### src/rtl/ercd16_v2_4_if.sv
// Operand/result handshake bundle for the ercd16_v2_4 16/8 divider.
// Optional trunc_k operand exists only when ERCD16_TRUNC_EN is defined.
interface ercd16_v2_4_if;
    logic        in_vld;
    logic        in_rdy;
    logic [15:0] dat_in_a;
    logic [7:0]  dat_in_b;
`ifdef ERCD16_TRUNC_EN
    logic [2:0]  trunc_k;
`endif
    logic        out_vld;
    logic        out_rdy;
    logic [7:0]  dat_o;
    logic [7:0]  rem_o;
    logic        dz_o;
    logic        ovf_o;

    modport slave (
        input  in_vld, dat_in_a, dat_in_b, out_rdy,
`ifdef ERCD16_TRUNC_EN
        input  trunc_k,
`endif
        output in_rdy, out_vld, dat_o, rem_o, dz_o, ovf_o
    );

    modport master (
        output in_vld, dat_in_a, dat_in_b, out_rdy,
`ifdef ERCD16_TRUNC_EN
        output trunc_k,
`endif
        input  in_rdy, out_vld, dat_o, rem_o, dz_o, ovf_o
    );
endinterface

### src/rtl/ercd16_v2_4.sv
// Sequential 16/8 unsigned restoring divider with valid/ready on both sides.
// ERCD16_TRUNC_EN adds trunc_k to skip the last k iterations (approximate result).
module ercd16_v2_4 #(
    parameter logic [7:0] DZ_QUO  = 8'hFF,
    parameter logic [7:0] OVF_QUO = 8'hFF
) (
    input  logic          clk,
    input  logic          rst_n,
    ercd16_v2_4_if.slave  bus
);

    localparam int unsigned B_W   = 8;
    localparam int unsigned CNT_W = 3;

    localparam logic [1:0] S_IDLE = 2'b00;
    localparam logic [1:0] S_CALC = 2'b01;
    localparam logic [1:0] S_DONE = 2'b10;

    logic [1:0]       state_q, state_d;
    logic [B_W-1:0]   r_q, r_d;
    logic [B_W-1:0]   q_q, q_d;
    logic [B_W-1:0]   b_q, b_d;
    logic [B_W-1:0]   dat_q, dat_d;
    logic [B_W-1:0]   rem_q, rem_d;
    logic [CNT_W-1:0] cnt_q, cnt_d;
    logic [CNT_W-1:0] k_q, k_d;
    logic [CNT_W-1:0] k_in;
    logic             dz_q, dz_d;
    logic             ovf_q, ovf_d;
    logic             in_rdy_q, in_rdy_d;
    logic             out_vld_q, out_vld_d;
    logic [B_W:0]     trial;

`ifdef ERCD16_TRUNC_EN
    assign k_in = bus.trunc_k;
`else
    assign k_in = '0;
`endif

    // Trial subtraction of the divisor from the shifted partial remainder
    assign trial = {r_q, q_q[B_W-1]} - {1'b0, b_q};

    always_comb begin
        state_d   = state_q;
        r_d       = r_q;
        q_d       = q_q;
        b_d       = b_q;
        dat_d     = dat_q;
        rem_d     = rem_q;
        cnt_d     = cnt_q;
        k_d       = k_q;
        dz_d      = dz_q;
        ovf_d     = ovf_q;

        case (state_q)
            S_IDLE: begin
                if (bus.in_vld && in_rdy_q) begin
                    dz_d  = 1'b0;
                    ovf_d = 1'b0;
                    if (bus.dat_in_b == '0) begin
                        state_d = S_DONE;
                        dz_d    = 1'b1;
                        dat_d   = DZ_QUO;
                        rem_d   = bus.dat_in_a[7:0];
                    end else if (bus.dat_in_a[15:8] >= bus.dat_in_b) begin
                        state_d = S_DONE;
                        ovf_d   = 1'b1;
                        dat_d   = OVF_QUO;
                        rem_d   = '0;
                    end else begin
                        state_d = S_CALC;
                        r_d     = bus.dat_in_a[15:8];
                        q_d     = bus.dat_in_a[7:0];
                        b_d     = bus.dat_in_b;
                        k_d     = k_in;
                        cnt_d   = CNT_W'(7) - k_in;
                    end
                end
            end
            S_CALC: begin
                if (!trial[B_W]) begin
                    r_d = trial[B_W-1:0];
                    q_d = {q_q[B_W-2:0], 1'b1};
                end else begin
                    r_d = {r_q[B_W-2:0], q_q[B_W-1]};
                    q_d = {q_q[B_W-2:0], 1'b0};
                end
                if (cnt_q == '0) begin
                    state_d = S_DONE;
                    // Left-align a truncated quotient; with k=0 this is the exact quotient
                    dat_d   = q_d << k_q;
                    rem_d   = r_d;
                end else begin
                    cnt_d = cnt_q - CNT_W'(1);
                end
            end
            S_DONE: begin
                if (bus.out_rdy) begin
                    state_d = S_IDLE;
                end
            end
            default: begin
                state_d = S_IDLE;
            end
        endcase

        in_rdy_d  = (state_d == S_IDLE);
        out_vld_d = (state_d == S_DONE);
    end

    always_ff @(posedge clk or negedge rst_n) begin
        if (!rst_n) begin
            state_q   <= S_IDLE;
            r_q       <= '0;
            q_q       <= '0;
            b_q       <= '0;
            dat_q     <= '0;
            rem_q     <= '0;
            cnt_q     <= '0;
            k_q       <= '0;
            dz_q      <= 1'b0;
            ovf_q     <= 1'b0;
            in_rdy_q  <= 1'b1;
            out_vld_q <= 1'b0;
        end else begin
            state_q   <= state_d;
            r_q       <= r_d;
            q_q       <= q_d;
            b_q       <= b_d;
            dat_q     <= dat_d;
            rem_q     <= rem_d;
            cnt_q     <= cnt_d;
            k_q       <= k_d;
            dz_q      <= dz_d;
            ovf_q     <= ovf_d;
            in_rdy_q  <= in_rdy_d;
            out_vld_q <= out_vld_d;
        end
    end

    assign bus.in_rdy  = in_rdy_q;
    assign bus.out_vld = out_vld_q;
    assign bus.dat_o   = dat_q;
    assign bus.rem_o   = rem_q;
    assign bus.dz_o    = dz_q;
    assign bus.ovf_o   = ovf_q;

endmodule

### src/flat_wrapper.sv
// flat-port wrapper written by rule: the top's interface ports become plain ports
module ercd16_v2_4_flat 
#(
    parameter logic [7:0] DZ_QUO  = 8'hFF,
    parameter logic [7:0] OVF_QUO = 8'hFF
)
  (clk, rst_n, bus_in_vld, bus_dat_in_a, bus_dat_in_b, bus_out_rdy, bus_in_rdy, bus_out_vld, bus_dat_o, bus_rem_o, bus_dz_o, bus_ovf_o);
  ercd16_v2_4_if bus_i ();
  input  logic clk;
  input  logic rst_n;
  input wire logic [$bits(bus_i.in_vld)-1:0] bus_in_vld;
  input wire logic [$bits(bus_i.dat_in_a)-1:0] bus_dat_in_a;
  input wire logic [$bits(bus_i.dat_in_b)-1:0] bus_dat_in_b;
  input wire logic [$bits(bus_i.out_rdy)-1:0] bus_out_rdy;
  output wire logic [$bits(bus_i.in_rdy)-1:0] bus_in_rdy;
  output wire logic [$bits(bus_i.out_vld)-1:0] bus_out_vld;
  output wire logic [$bits(bus_i.dat_o)-1:0] bus_dat_o;
  output wire logic [$bits(bus_i.rem_o)-1:0] bus_rem_o;
  output wire logic [$bits(bus_i.dz_o)-1:0] bus_dz_o;
  output wire logic [$bits(bus_i.ovf_o)-1:0] bus_ovf_o;
  assign bus_i.in_vld = bus_in_vld;
  assign bus_i.dat_in_a = bus_dat_in_a;
  assign bus_i.dat_in_b = bus_dat_in_b;
  assign bus_i.out_rdy = bus_out_rdy;
  assign bus_in_rdy = bus_i.in_rdy;
  assign bus_out_vld = bus_i.out_vld;
  assign bus_dat_o = bus_i.dat_o;
  assign bus_rem_o = bus_i.rem_o;
  assign bus_dz_o = bus_i.dz_o;
  assign bus_ovf_o = bus_i.ovf_o;
  ercd16_v2_4 #(.DZ_QUO(DZ_QUO), .OVF_QUO(OVF_QUO)) u_core (.clk(clk), .rst_n(rst_n), .bus(bus_i));
endmodule
### config.mk
export PLATFORM = asap7
export DESIGN_NAME = ercd16_v2_4_flat
export DESIGN_NICKNAME = d
export VERILOG_FILES = /design/src/rtl/ercd16_v2_4_if.sv /design/src/rtl/ercd16_v2_4.sv /design/src/flat_wrapper.sv
export SDC_FILE = /design/constraint.sdc
export NUM_CORES = 1
export LEC_CHECK = 0
export BUFFER_PORTS_ARGS = -buffer_cell BUFx2_ASAP7_75t_R
export CORE_MARGIN = 1
export CORE_UTILIZATION = 59
export CORNER = BC
export CTS_CLUSTER_DIAMETER = 5
export DETAILED_ROUTE_END_ITERATION = 16
export PLACE_DENSITY = 0.86
export SYNTH_ARGS = -nofsm -noshare
export SYNTH_HDL_FRONTEND = slang
export SYNTH_SLANG_ARGS = --single-unit
### constraint.sdc
# times in ps, capacitances in fF
create_clock -name clk -period 340 [get_ports clk]
set_clock_uncertainty 10 [all_clocks]
set_input_delay 17 -clock clk [delete_from_list [all_inputs] [get_ports clk]]
set_output_delay 17 -clock clk [all_outputs]
set_load 1 [all_outputs]
## Word level (Yosys, flattened, before mapping)

Cells that the tools add are included.

| operators by class | value |
|---|---|
| add/subtract/negate cells | 2 |
| $lt $le $gt $ge | 1 |
| equal/unequal tests | 9 |
| muxes and demuxes | 34 |
| bitwise gates (word level) | 2 |
| reductions and logical operators | 11 |

Operators with widths:

| cell | count |
|---|---|
| $mux W8 | 15 |
| $pmux W8 S2 | 4 |
| $mux W3 | 4 |
| $reduce_and A4 Y1 | 3 |
| $mux W2 | 5 |
| $sub A9 B8 Y9 | 1 |
| $ge A8 B8 Y1 | 1 |
| $logic_not A8 Y1 | 1 |
| $ne A2 B2 Y1 const B | 3 |
| $pmux W2 S3 | 1 |
| $pmux W3 S2 | 1 |
| $reduce_and A5 Y1 | 1 |
| $eq A2 B2 Y1 const B | 2 |
| $logic_not A2 Y1 | 2 |
| $mux W1 | 4 |
| $ne A2 B1 Y1 const B | 2 |
| $logic_not A3 Y1 | 1 |
| $ne A3 B1 Y1 const B | 1 |
| $sub A3 B1 Y3 const B | 1 |
| $eq A2 B1 Y1 const B | 1 |
| $not A1 Y1 | 2 |
| $reduce_and A2 Y1 | 1 |
| $reduce_bool A2 Y1 | 1 |
| $logic_and A1 B1 Y1 | 1 |

| word-level totals | value |
|---|---|
| bits in registers | 49 |
| bits of input ports | 28 |
| output and inout port bits | 20 |
| word-level logic and storage cells | 70 |

## Depth between registers and ports, before layout

Gate-level depths: netlist (run 1).

| depth | value |
|---|---|
| depth after elaboration | 6 |
| gate-level depth with buffers | 12 |
| gate-level depth less buffers | 12 |

## Least setup slack after synthesis (run 1)

No wires, ideal clock.

| path | value |
|---|---|
| path type | register -> register |
| from | register u_core.b_q[0] |
| to | register u_core.r_q[5] |
| setup time | 15.5 ps |
| data arrival time | 292.9 ps |
| data required time | 314.5 ps |
| slack | 21.6 ps |
| stages on the path, launching flop included | 13 |
| path buffers | 0 |
| clock period less this slack | 318.4 ps |
| cell sequence | DFFASRHQNx1 INVx1 AND2x2 FAx1 INVx1 FAx1 NOR2x1 AO221x1 AO32x1 OR5x1 OA211x2 AND4x1 AOI22x1 |

| on the way | value |
|---|---|
| word-level cells in the longest chain between the ends | 3 |

Ends and longest elaborated chain:

| what | line | text |
|---|---|---|
| start: declaration | ercd16_v2_4.sv:22 | `logic [B_W-1:0] b_q, b_d;` |
| start signal: assignment | ercd16_v2_4.sv:116 | `b_q <= '0;` |
| start signal: assignment | ercd16_v2_4.sv:129 | `b_q <= b_d;` |
| $sub A9 B8 Y9 | ercd16_v2_4.sv:41 | `assign trial = {r_q, q_q[B_W-1]} - {1'b0, b_q};` |
| $mux W8 | ercd16_v2_4.sv:81 | `if (!trial[B_W]) begin` |
| $pmux W8 S2 | ercd16_v2_4.sv:55 | `case (state_q)` |
| end signal: assignment | ercd16_v2_4.sv:127 | `r_q <= r_d;` |
| end: declaration | ercd16_v2_4.sv:20 | `logic [B_W-1:0] r_q, r_d;` |

Every way passes these cells.
A chain may end at the register's enable or synchronous reset.

## Final worst setup path (run 1)

| path | value |
|---|---|
| from | register u_core.b_q[0] |
| to | register u_core.rem_q[5] (netlist: u_core.bus.rem_o[5]) |

| on the way | value |
|---|---|
| word-level cells in the longest chain between the ends | 4 |

Ends and longest elaborated chain:

| what | line | text |
|---|---|---|
| $sub A9 B8 Y9 | ercd16_v2_4.sv:41 |  |
| $mux W8 | ercd16_v2_4.sv:81 |  |
| $mux W8 | ercd16_v2_4.sv:88 | `if (cnt_q == '0) begin` |
| $pmux W8 S2 | ercd16_v2_4.sv:55 |  |
| end signal: assignment | ercd16_v2_4.sv:131 | `rem_q <= rem_d;` |
| end: declaration | ercd16_v2_4.sv:24 | `logic [B_W-1:0] rem_q, rem_d;` |

Every way passes these cells. The select of a mux whose other input is x is not followed.

==> impl_metrics.py, run 1 <==
metrics = {
    "timing": {
        "holdWs_ps": -0.649,
        "fmax_mhz": 3010,
        "setup_viol": 0,
        "rsz0062_at_grt": "false",
        "hold_violations": 2,
        "slew_headroom": 0.503,
        "tightestPinTransition_ps": 159,
        "setup_tns_ps": 0,
        "period_needed_ps": 332,
        "slew_viol_final": 0,
        "worst_slack_ps": 8.05,
        "final.period_utilization": 0.976,
    },
    "setup_path": {
        "path_class": "reg2reg",
        "cp-end-kind": "flop",
        "cp.required_ps": 359,
        "arrival_ps": 351,
        "r2r_slack_ps": 8,
        "path_max_fanout": 5,
        "crit_path_start_kind": "flop",
        "timing.rr.start": "u_core.b_q[0]$_DFFE_PN0P_",
        "reg2reg_depth": 12,
        "r2r_end": "u_core.bus.rem_o[5]$_DFFE_PN0P_",
    },
    "synthesis": {
        "ys_seq_area_frac": 0.360,
        "yosysTopAreaCellShare": 0.360,
        "synth_area_um2": 50.6,
        "ys_ff_latch": 48,
        "yosysUniqueCellTypes": 48,
        "synth_ff_type": "DFFASRHQNx1",
        "synth_area_leaders": "DFFASRHQNx1 36%, NAND2x1 5.0%, AO21x1 4.0%",
        "yosys_warnings": 1,
        "synth_top_area_cell": "DFFASRHQNx1",
        "postSynthCellCount": 368,
        "async_reset_ff_frac": 1.00,
        "syn_area_per_cell_um2": 0.137,
    },
    "clocking": {
        "clkTransAtPathRegs_ps": 36,
        "cts_root_buf": "BUFx2",
        "clock_path_buffers": 2,
        "clk_latency_ps": 44,
        "numClockSinks": 48,
        "postCtsResizedCells": 0,
        "cts_setup_buffers": 0,
        "cts_tree": "done",
        "htreeDepth": 2,
        "numCtsBuffers": 5,
    },
    "place": {
        "port_buffers": 47,
        "finalWeightedCongestion": 0.604,
        "place_ws_ps": 16.9,
        "hpwl_um": 819,
        "placedCellCount": 510,
    },
    "floorplan": {
        "die_h_um": 11.3,
        "coreArea_um2": 81.8,
        "fp.dieArea_um2": 127,
        "io_pins": 48,
        "die_w_um": 11.3,
        "initial_utilization": 0.618,
        "rows": 33,
    },
    "layout": {
        "fin_nets": 517,
        "antenna_cells": 0,
        "fin_util": 0.730,
        "final_common_cell": "BUFx2",
        "finalNonFillerCells": 554,
        "drive_above_1_share": 0.344,
        "area_delta_synth_final_pct": 18.1,
        "layout_common_cells": "88 x BUFx2, 48 x DFFASRHQNx1, 48 x TIEHIx1",
    },
    "power": {
        "cellLeakagePower_nw": 30.4,
        "ir_drop_v": 0.00647,
        "p_per_area_mw_per_mm2": 28000,
    },
    "run_status": {
        "outcome": "finished with violations",
        "violations": "negative hold slack",
    },
    "routing": {
        "drt_iter0_markers": 138,
        "drtPass1Iterations": 4,
        "drt-total-wl_mm": 1.12,
        "viasPerCell": 7.39,
        "antenna_left": 0,
        "drc_errors": 0,
        "vias": 4096,
        "wl_per_cell_um": 2.02,
    },
    "hold_path": {
        "hold_class": "in2async",
    },
    "global_routing": {
        "grt_usage": 0.108,
        "grt_max_degree": 49,
        "grt_pass1_wl_mm": 1.76,
        "overflow": 0,
        "grt_pass1_vias": 3691,
    },
    "flow_run": {
        "drv_cap": 0,
    },
}
## cells in the mapped netlist, drive strengths merged (4+ instances only)
| cell | count |
|---|---|
| INV | 50 |
| OAI21 | 6 |
| OR5 | 7 |
| OA31 | 4 |
| BUF | 22 |
| AOI21 | 16 |
| OA211 | 9 |
| AOI22 | 10 |
| XNOR2 | 7 |
| AND3 | 6 |
| NAND2 | 30 |
| OA21 | 19 |
| AND2 | 9 |
| AO21 | 24 |
| AOI221 | 4 |
| AO221 | 5 |
| DFFASRHQN | 48 |
| AND4 | 15 |
| OA22 | 4 |
| OR3 | 17 |
| AO22 | 4 |
| OR4 | 4 |
| NOR2 | 21 |
## logic make-up (layout without fill, tap and decap cells)
group	Yosys count	after routing	synth area share
fa+ha+maj	3	3	0.0107
other cells	1	48	0.000865
compound gates	119	119	0.299
simple gates	116	116	0.218
buf+inv	72	145	0.0830
xor+xnor	9	9	0.0291
flops	48	48	0.360
## per-stage QoR
step / power (W) / cell area [um2] / hold slack [ps]
2_1_floorplan: 0.00141 / 52.6 / -18.8
3_3_place_gp: 0.00152 / 56.4 / 25.3
3_5_place_dp: 0.00154 / 56.4 / 26.5
4_1_cts: 0.00166 / 59.7 / 0.731
5_1_grt: 0.00172 / 59.7 / 0.987
6_report: 0.00167 / 59.7 / -0.649
## critical path: stages, from the launching register on
cell and delay (ps):
DFFASRHQNx1 48, INVx1 12, AND2x2 18, FAx1 19, INVx1 13, FAx1 39, NOR2x1 14, AO221x1 26
AO32x1 31, OR5x1 33, OA211x2 26, AND4x1 16, AOI22x1 12
## final cells by class
class	count	area (um2)
tap	66	1.92
clock buffer	6	0.539
tie	48	2.10
inverter	50	2.26
timing repair buffer	87	6.40
sequential	48	18.2
clock inverter	2	0.175
fill	402	22.1
multi-input combinational	247	28.1
## how the worst max path moves through the flow
stage | start | to | slack (ps) | cells past startpoint
final | u_core.b_q[0]$_DFFE_PN0P_ | u_core.bus.rem_o[5]$_DFFE_PN0P_ | 8 | 12
after detailed placement | u_core.b_q[0]$_DFFE_PN0P_ | u_core.bus.rem_o[5]$_DFFE_PN0P_ | 17 | 12
after global placement | u_core.b_q[0]$_DFFE_PN0P_ | u_core.bus.rem_o[5]$_DFFE_PN0P_ | 25 | 12
after global routing | u_core.b_q[0]$_DFFE_PN0P_ | u_core.bus.rem_o[5]$_DFFE_PN0P_ | 0.05 | 12
after floorplan | u_core.b_q[0]$_DFFE_PN0P_ | u_core.r_q[5]$_DFFE_PN0P_ | 22 | 12
after CTS | u_core.b_q[0]$_DFFE_PN0P_ | u_core.bus.rem_o[5]$_DFFE_PN0P_ | 10 | 12
## sequential cells by signal (all words and copies together) (netlist names)
name / flops
u_core.cnt_q: 3
u_core.bus.ovf_o: 1
u_core.bus.rem_o: 8
u_core.bus.out_vld: 1
u_core.bus.dat_o: 8
u_core.bus.in_rdy: 1
u_core.state_q: 1
u_core.bus.dz_o: 1
u_core.q_q: 8
u_core.b_q: 8
u_core.r_q: 8
## power by group
part	leakage, nW	internal, W	switching (W)
Clock	0.500	0.0000378	0.0000754
Sequential	5.79	0.000371	0.000131
Combinational	24.1	0.000487	0.000570
Total	30.4	0.000896	0.000776
## what timing repair did
action,4_1_cts,5_1_grt
endpoints found under the hold margin,79,1
endpoints found under the setup margin,0,0
hold buffers,35,1
## metal layers
metal	GRT usage	wire, um	vias to the layer above
M1	-	-	1492
M5	0.0214	27	0
M3	0.227	568	364
M2	0.251	358	2196
M7	0	0	-
M4	0.0281	164	44
M6	0	0	0
Note: power is estimated with default switching activity, not from simulation.
==> run 2: changes to the inputs <==
--- a/config.mk
+++ b/config.mk
@@ -11,6 +11,7 @@
 export CORNER = BC
 export CTS_CLUSTER_DIAMETER = 5
 export DETAILED_ROUTE_END_ITERATION = 16
+export GPL_TIMING_DRIVEN = 0
 export PLACE_DENSITY = 0.86
 export SYNTH_ARGS = -nofsm -noshare
 export SYNTH_HDL_FRONTEND = slang
==> impl_metrics.py, run 2 (same netlist as run 1, synthesis figures left out) <==
metrics = {
    "run_status": {
        "outcome": "finished clean",
    },
    "timing": {
        "slew_viol_final": 0,
        "final.period_utilization": 0.976,
        "tightestPinTransition_ps": 159,
        "hold_violations": 0,
        "setup_viol": 0,
        "setup_tns_ps": 0,
        "fmax_mhz": 3010,
        "period_needed_ps": 332,
        "slew_headroom": 0.504,
    },
    "layout": {
        "nFillCells": 404,
        "fin_nets": 545,
        "design_area_um2": 62.1,
        "area_delta_synth_final_pct": 22.8,
        "layout_common_cells": "106 x BUFx2, 48 x DFFASRHQNx1, 48 x TIEHIx1",
        "antenna_cells": 0,
        "final_common_cell": "BUFx2",
        "drive_above_1_share": 0.384,
        "finalNonFillerCells": 582,
    },
    "global_routing": {
        "grt_pass1_vias": 3758,
        "overflow": 0,
        "grt_pass1_wl_mm": 1.88,
        "grt_max_degree": 49,
        "grt_usage": 0.117,
    },
    "clocking": {
        "numClockSinks": 48,
        "clock_path_buffers": 2,
        "clkTransAtPathRegs_ps": 34,
        "numCtsBuffers": 5,
        "htreeDepth": 2,
        "cts_tree": "done",
        "clk_latency_ps": 44,
        "cts_root_buf": "BUFx2",
    },
    "place": {
        "port_buffers": 47,
        "placedCellCount": 528,
        "finalWeightedCongestion": 0.604,
        "hpwl_um": 871,
        "placed_cell_area_um2": 58.0,
    },
    "routing": {
        "drtPass1Iterations": 4,
        "antenna_left": 0,
        "drc_errors": 0,
        "wl_per_cell_um": 2.05,
        "drt-total-wl_mm": 1.19,
        "vias": 4243,
        "viasPerCell": 7.29,
        "drt_iter0_markers": 185,
    },
    "floorplan": {
        "die_h_um": 11.3,
        "fp.dieArea_um2": 127,
        "rows": 33,
        "coreArea_um2": 81.8,
        "initial_utilization": 0.618,
        "io_pins": 48,
        "die_w_um": 11.3,
    },
    "setup_path": {
        "crit_path_start_kind": "flop",
        "cp.required_ps": 361,
        "reg2reg_depth": 12,
        "r2r_end": "u_core.r_q[5]$_DFFE_PN0P_",
        "timing.rr.start": "u_core.b_q[0]$_DFFE_PN0P_",
        "path_max_fanout": 5,
        "path_class": "reg2reg",
        "r2r_slack_ps": 8,
        "arrival_ps": 352,
        "cp-end-kind": "flop",
    },
    "power": {
        "cellLeakagePower_nw": 32.5,
        "p_per_area_mw_per_mm2": 28000,
        "ir_drop_v": 0.00747,
    },
    "hold_path": {
        "hp-start": "bus_in_vld",
        "hold_class": "in2reg",
        "min_to": "u_core.bus.dz_o$_DFFE_PN0P_",
        "hold_depth": 5,
    },
    "flow_run": {
        "drv_cap": 0,
    },
}
-- run 2: final cells by class --
type | count | area [um2] | area share
buffer | 22 | 1.94 | 0.0312
multi-input combinational | 247 | 28.2 | 0.453
clock buffer | 6 | 0.539 | 0.00868
clock inverter | 2 | 0.175 | 0.00282
inverter | 50 | 2.27 | 0.0366
timing repair buffer | 93 | 6.82 | 0.110
tap | 66 | 1.92 | 0.0310
tie | 48 | 2.10 | 0.0338
sequential | 48 | 18.2 | 0.293
-- run 2: critical path, stage by stage, from the launching register on --
cell and delay (ps):
DFFASRHQNx1 52, INVx2 11, AND2x2 18, FAx1 16, INVx1 15, FAx1 30, AND2x2 26, AO221x1 22
AO32x1 29, OR5x1 33, OA211x2 26, AND4x2 16, AOI22x1 12
-- run 2: stage by stage --
stage | power (W) | hold slack, ps | setup slack [ps] | utilization
after floorplan | 0.00141 | -18.8 | 21.6 | -
after global placement | 0.00157 | 25.7 | 5.66 | 0.709
after detailed placement | 0.00159 | 25.3 | -1.48 | 0.709
after CTS | 0.00172 | 0.659 | 3.65 | 0.755
after global routing | 0.00179 | 0.253 | -0.214 | 0.760
final | 0.00174 | 0.558 | 8.30 | 0.760
-- run 2: metal layers --
metal	routed length, um	up-vias	share of wire	track usage
M7	0	-	0	0
M6	0	0	0	0
M5	29	0	0.024	0.0271
M4	197	41	0.17	0.0278
M3	596	431	0.50	0.239
M2	368	2222	0.31	0.276
M1	-	1549	-	-
-- run 2: what timing repair did --
item,in CTS,in global routing
hold buffers,40,3
pin swaps,2,4
hold endpoints to repair,79,6
setup endpoints to repair,2,2
setup buffers,2,1
resized for setup,0,2
-- run 2: worst max path at each step --
stage | startpoint | slack, ps | to
floorplan | u_core.b_q[0]$_DFFE_PN0P_ | 22 | u_core.r_q[5]$_DFFE_PN0P_
global placement | u_core.b_q[0]$_DFFE_PN0P_ | 6 | u_core.r_q[5]$_DFFE_PN0P_
detailed placement | u_core.b_q[0]$_DFFE_PN0P_ | -1 | u_core.r_q[5]$_DFFE_PN0P_
CTS | u_core.b_q[0]$_DFFE_PN0P_ | 4 | u_core.r_q[5]$_DFFE_PN0P_
global route | u_core.b_q[0]$_DFFE_PN0P_ | -0.2 | u_core.r_q[5]$_DFFE_PN0P_
finish | u_core.b_q[0]$_DFFE_PN0P_ | 8 | u_core.r_q[5]$_DFFE_PN0P_
-- run 2: report_power, final --
part / internal, W / switching (W) / leakage [nW]
Combinational: 0.000534 / 0.000619 / 26.2
Clock: 0.0000380 / 0.0000747 / 0.500
Sequential: 0.000371 / 0.000102 / 5.79
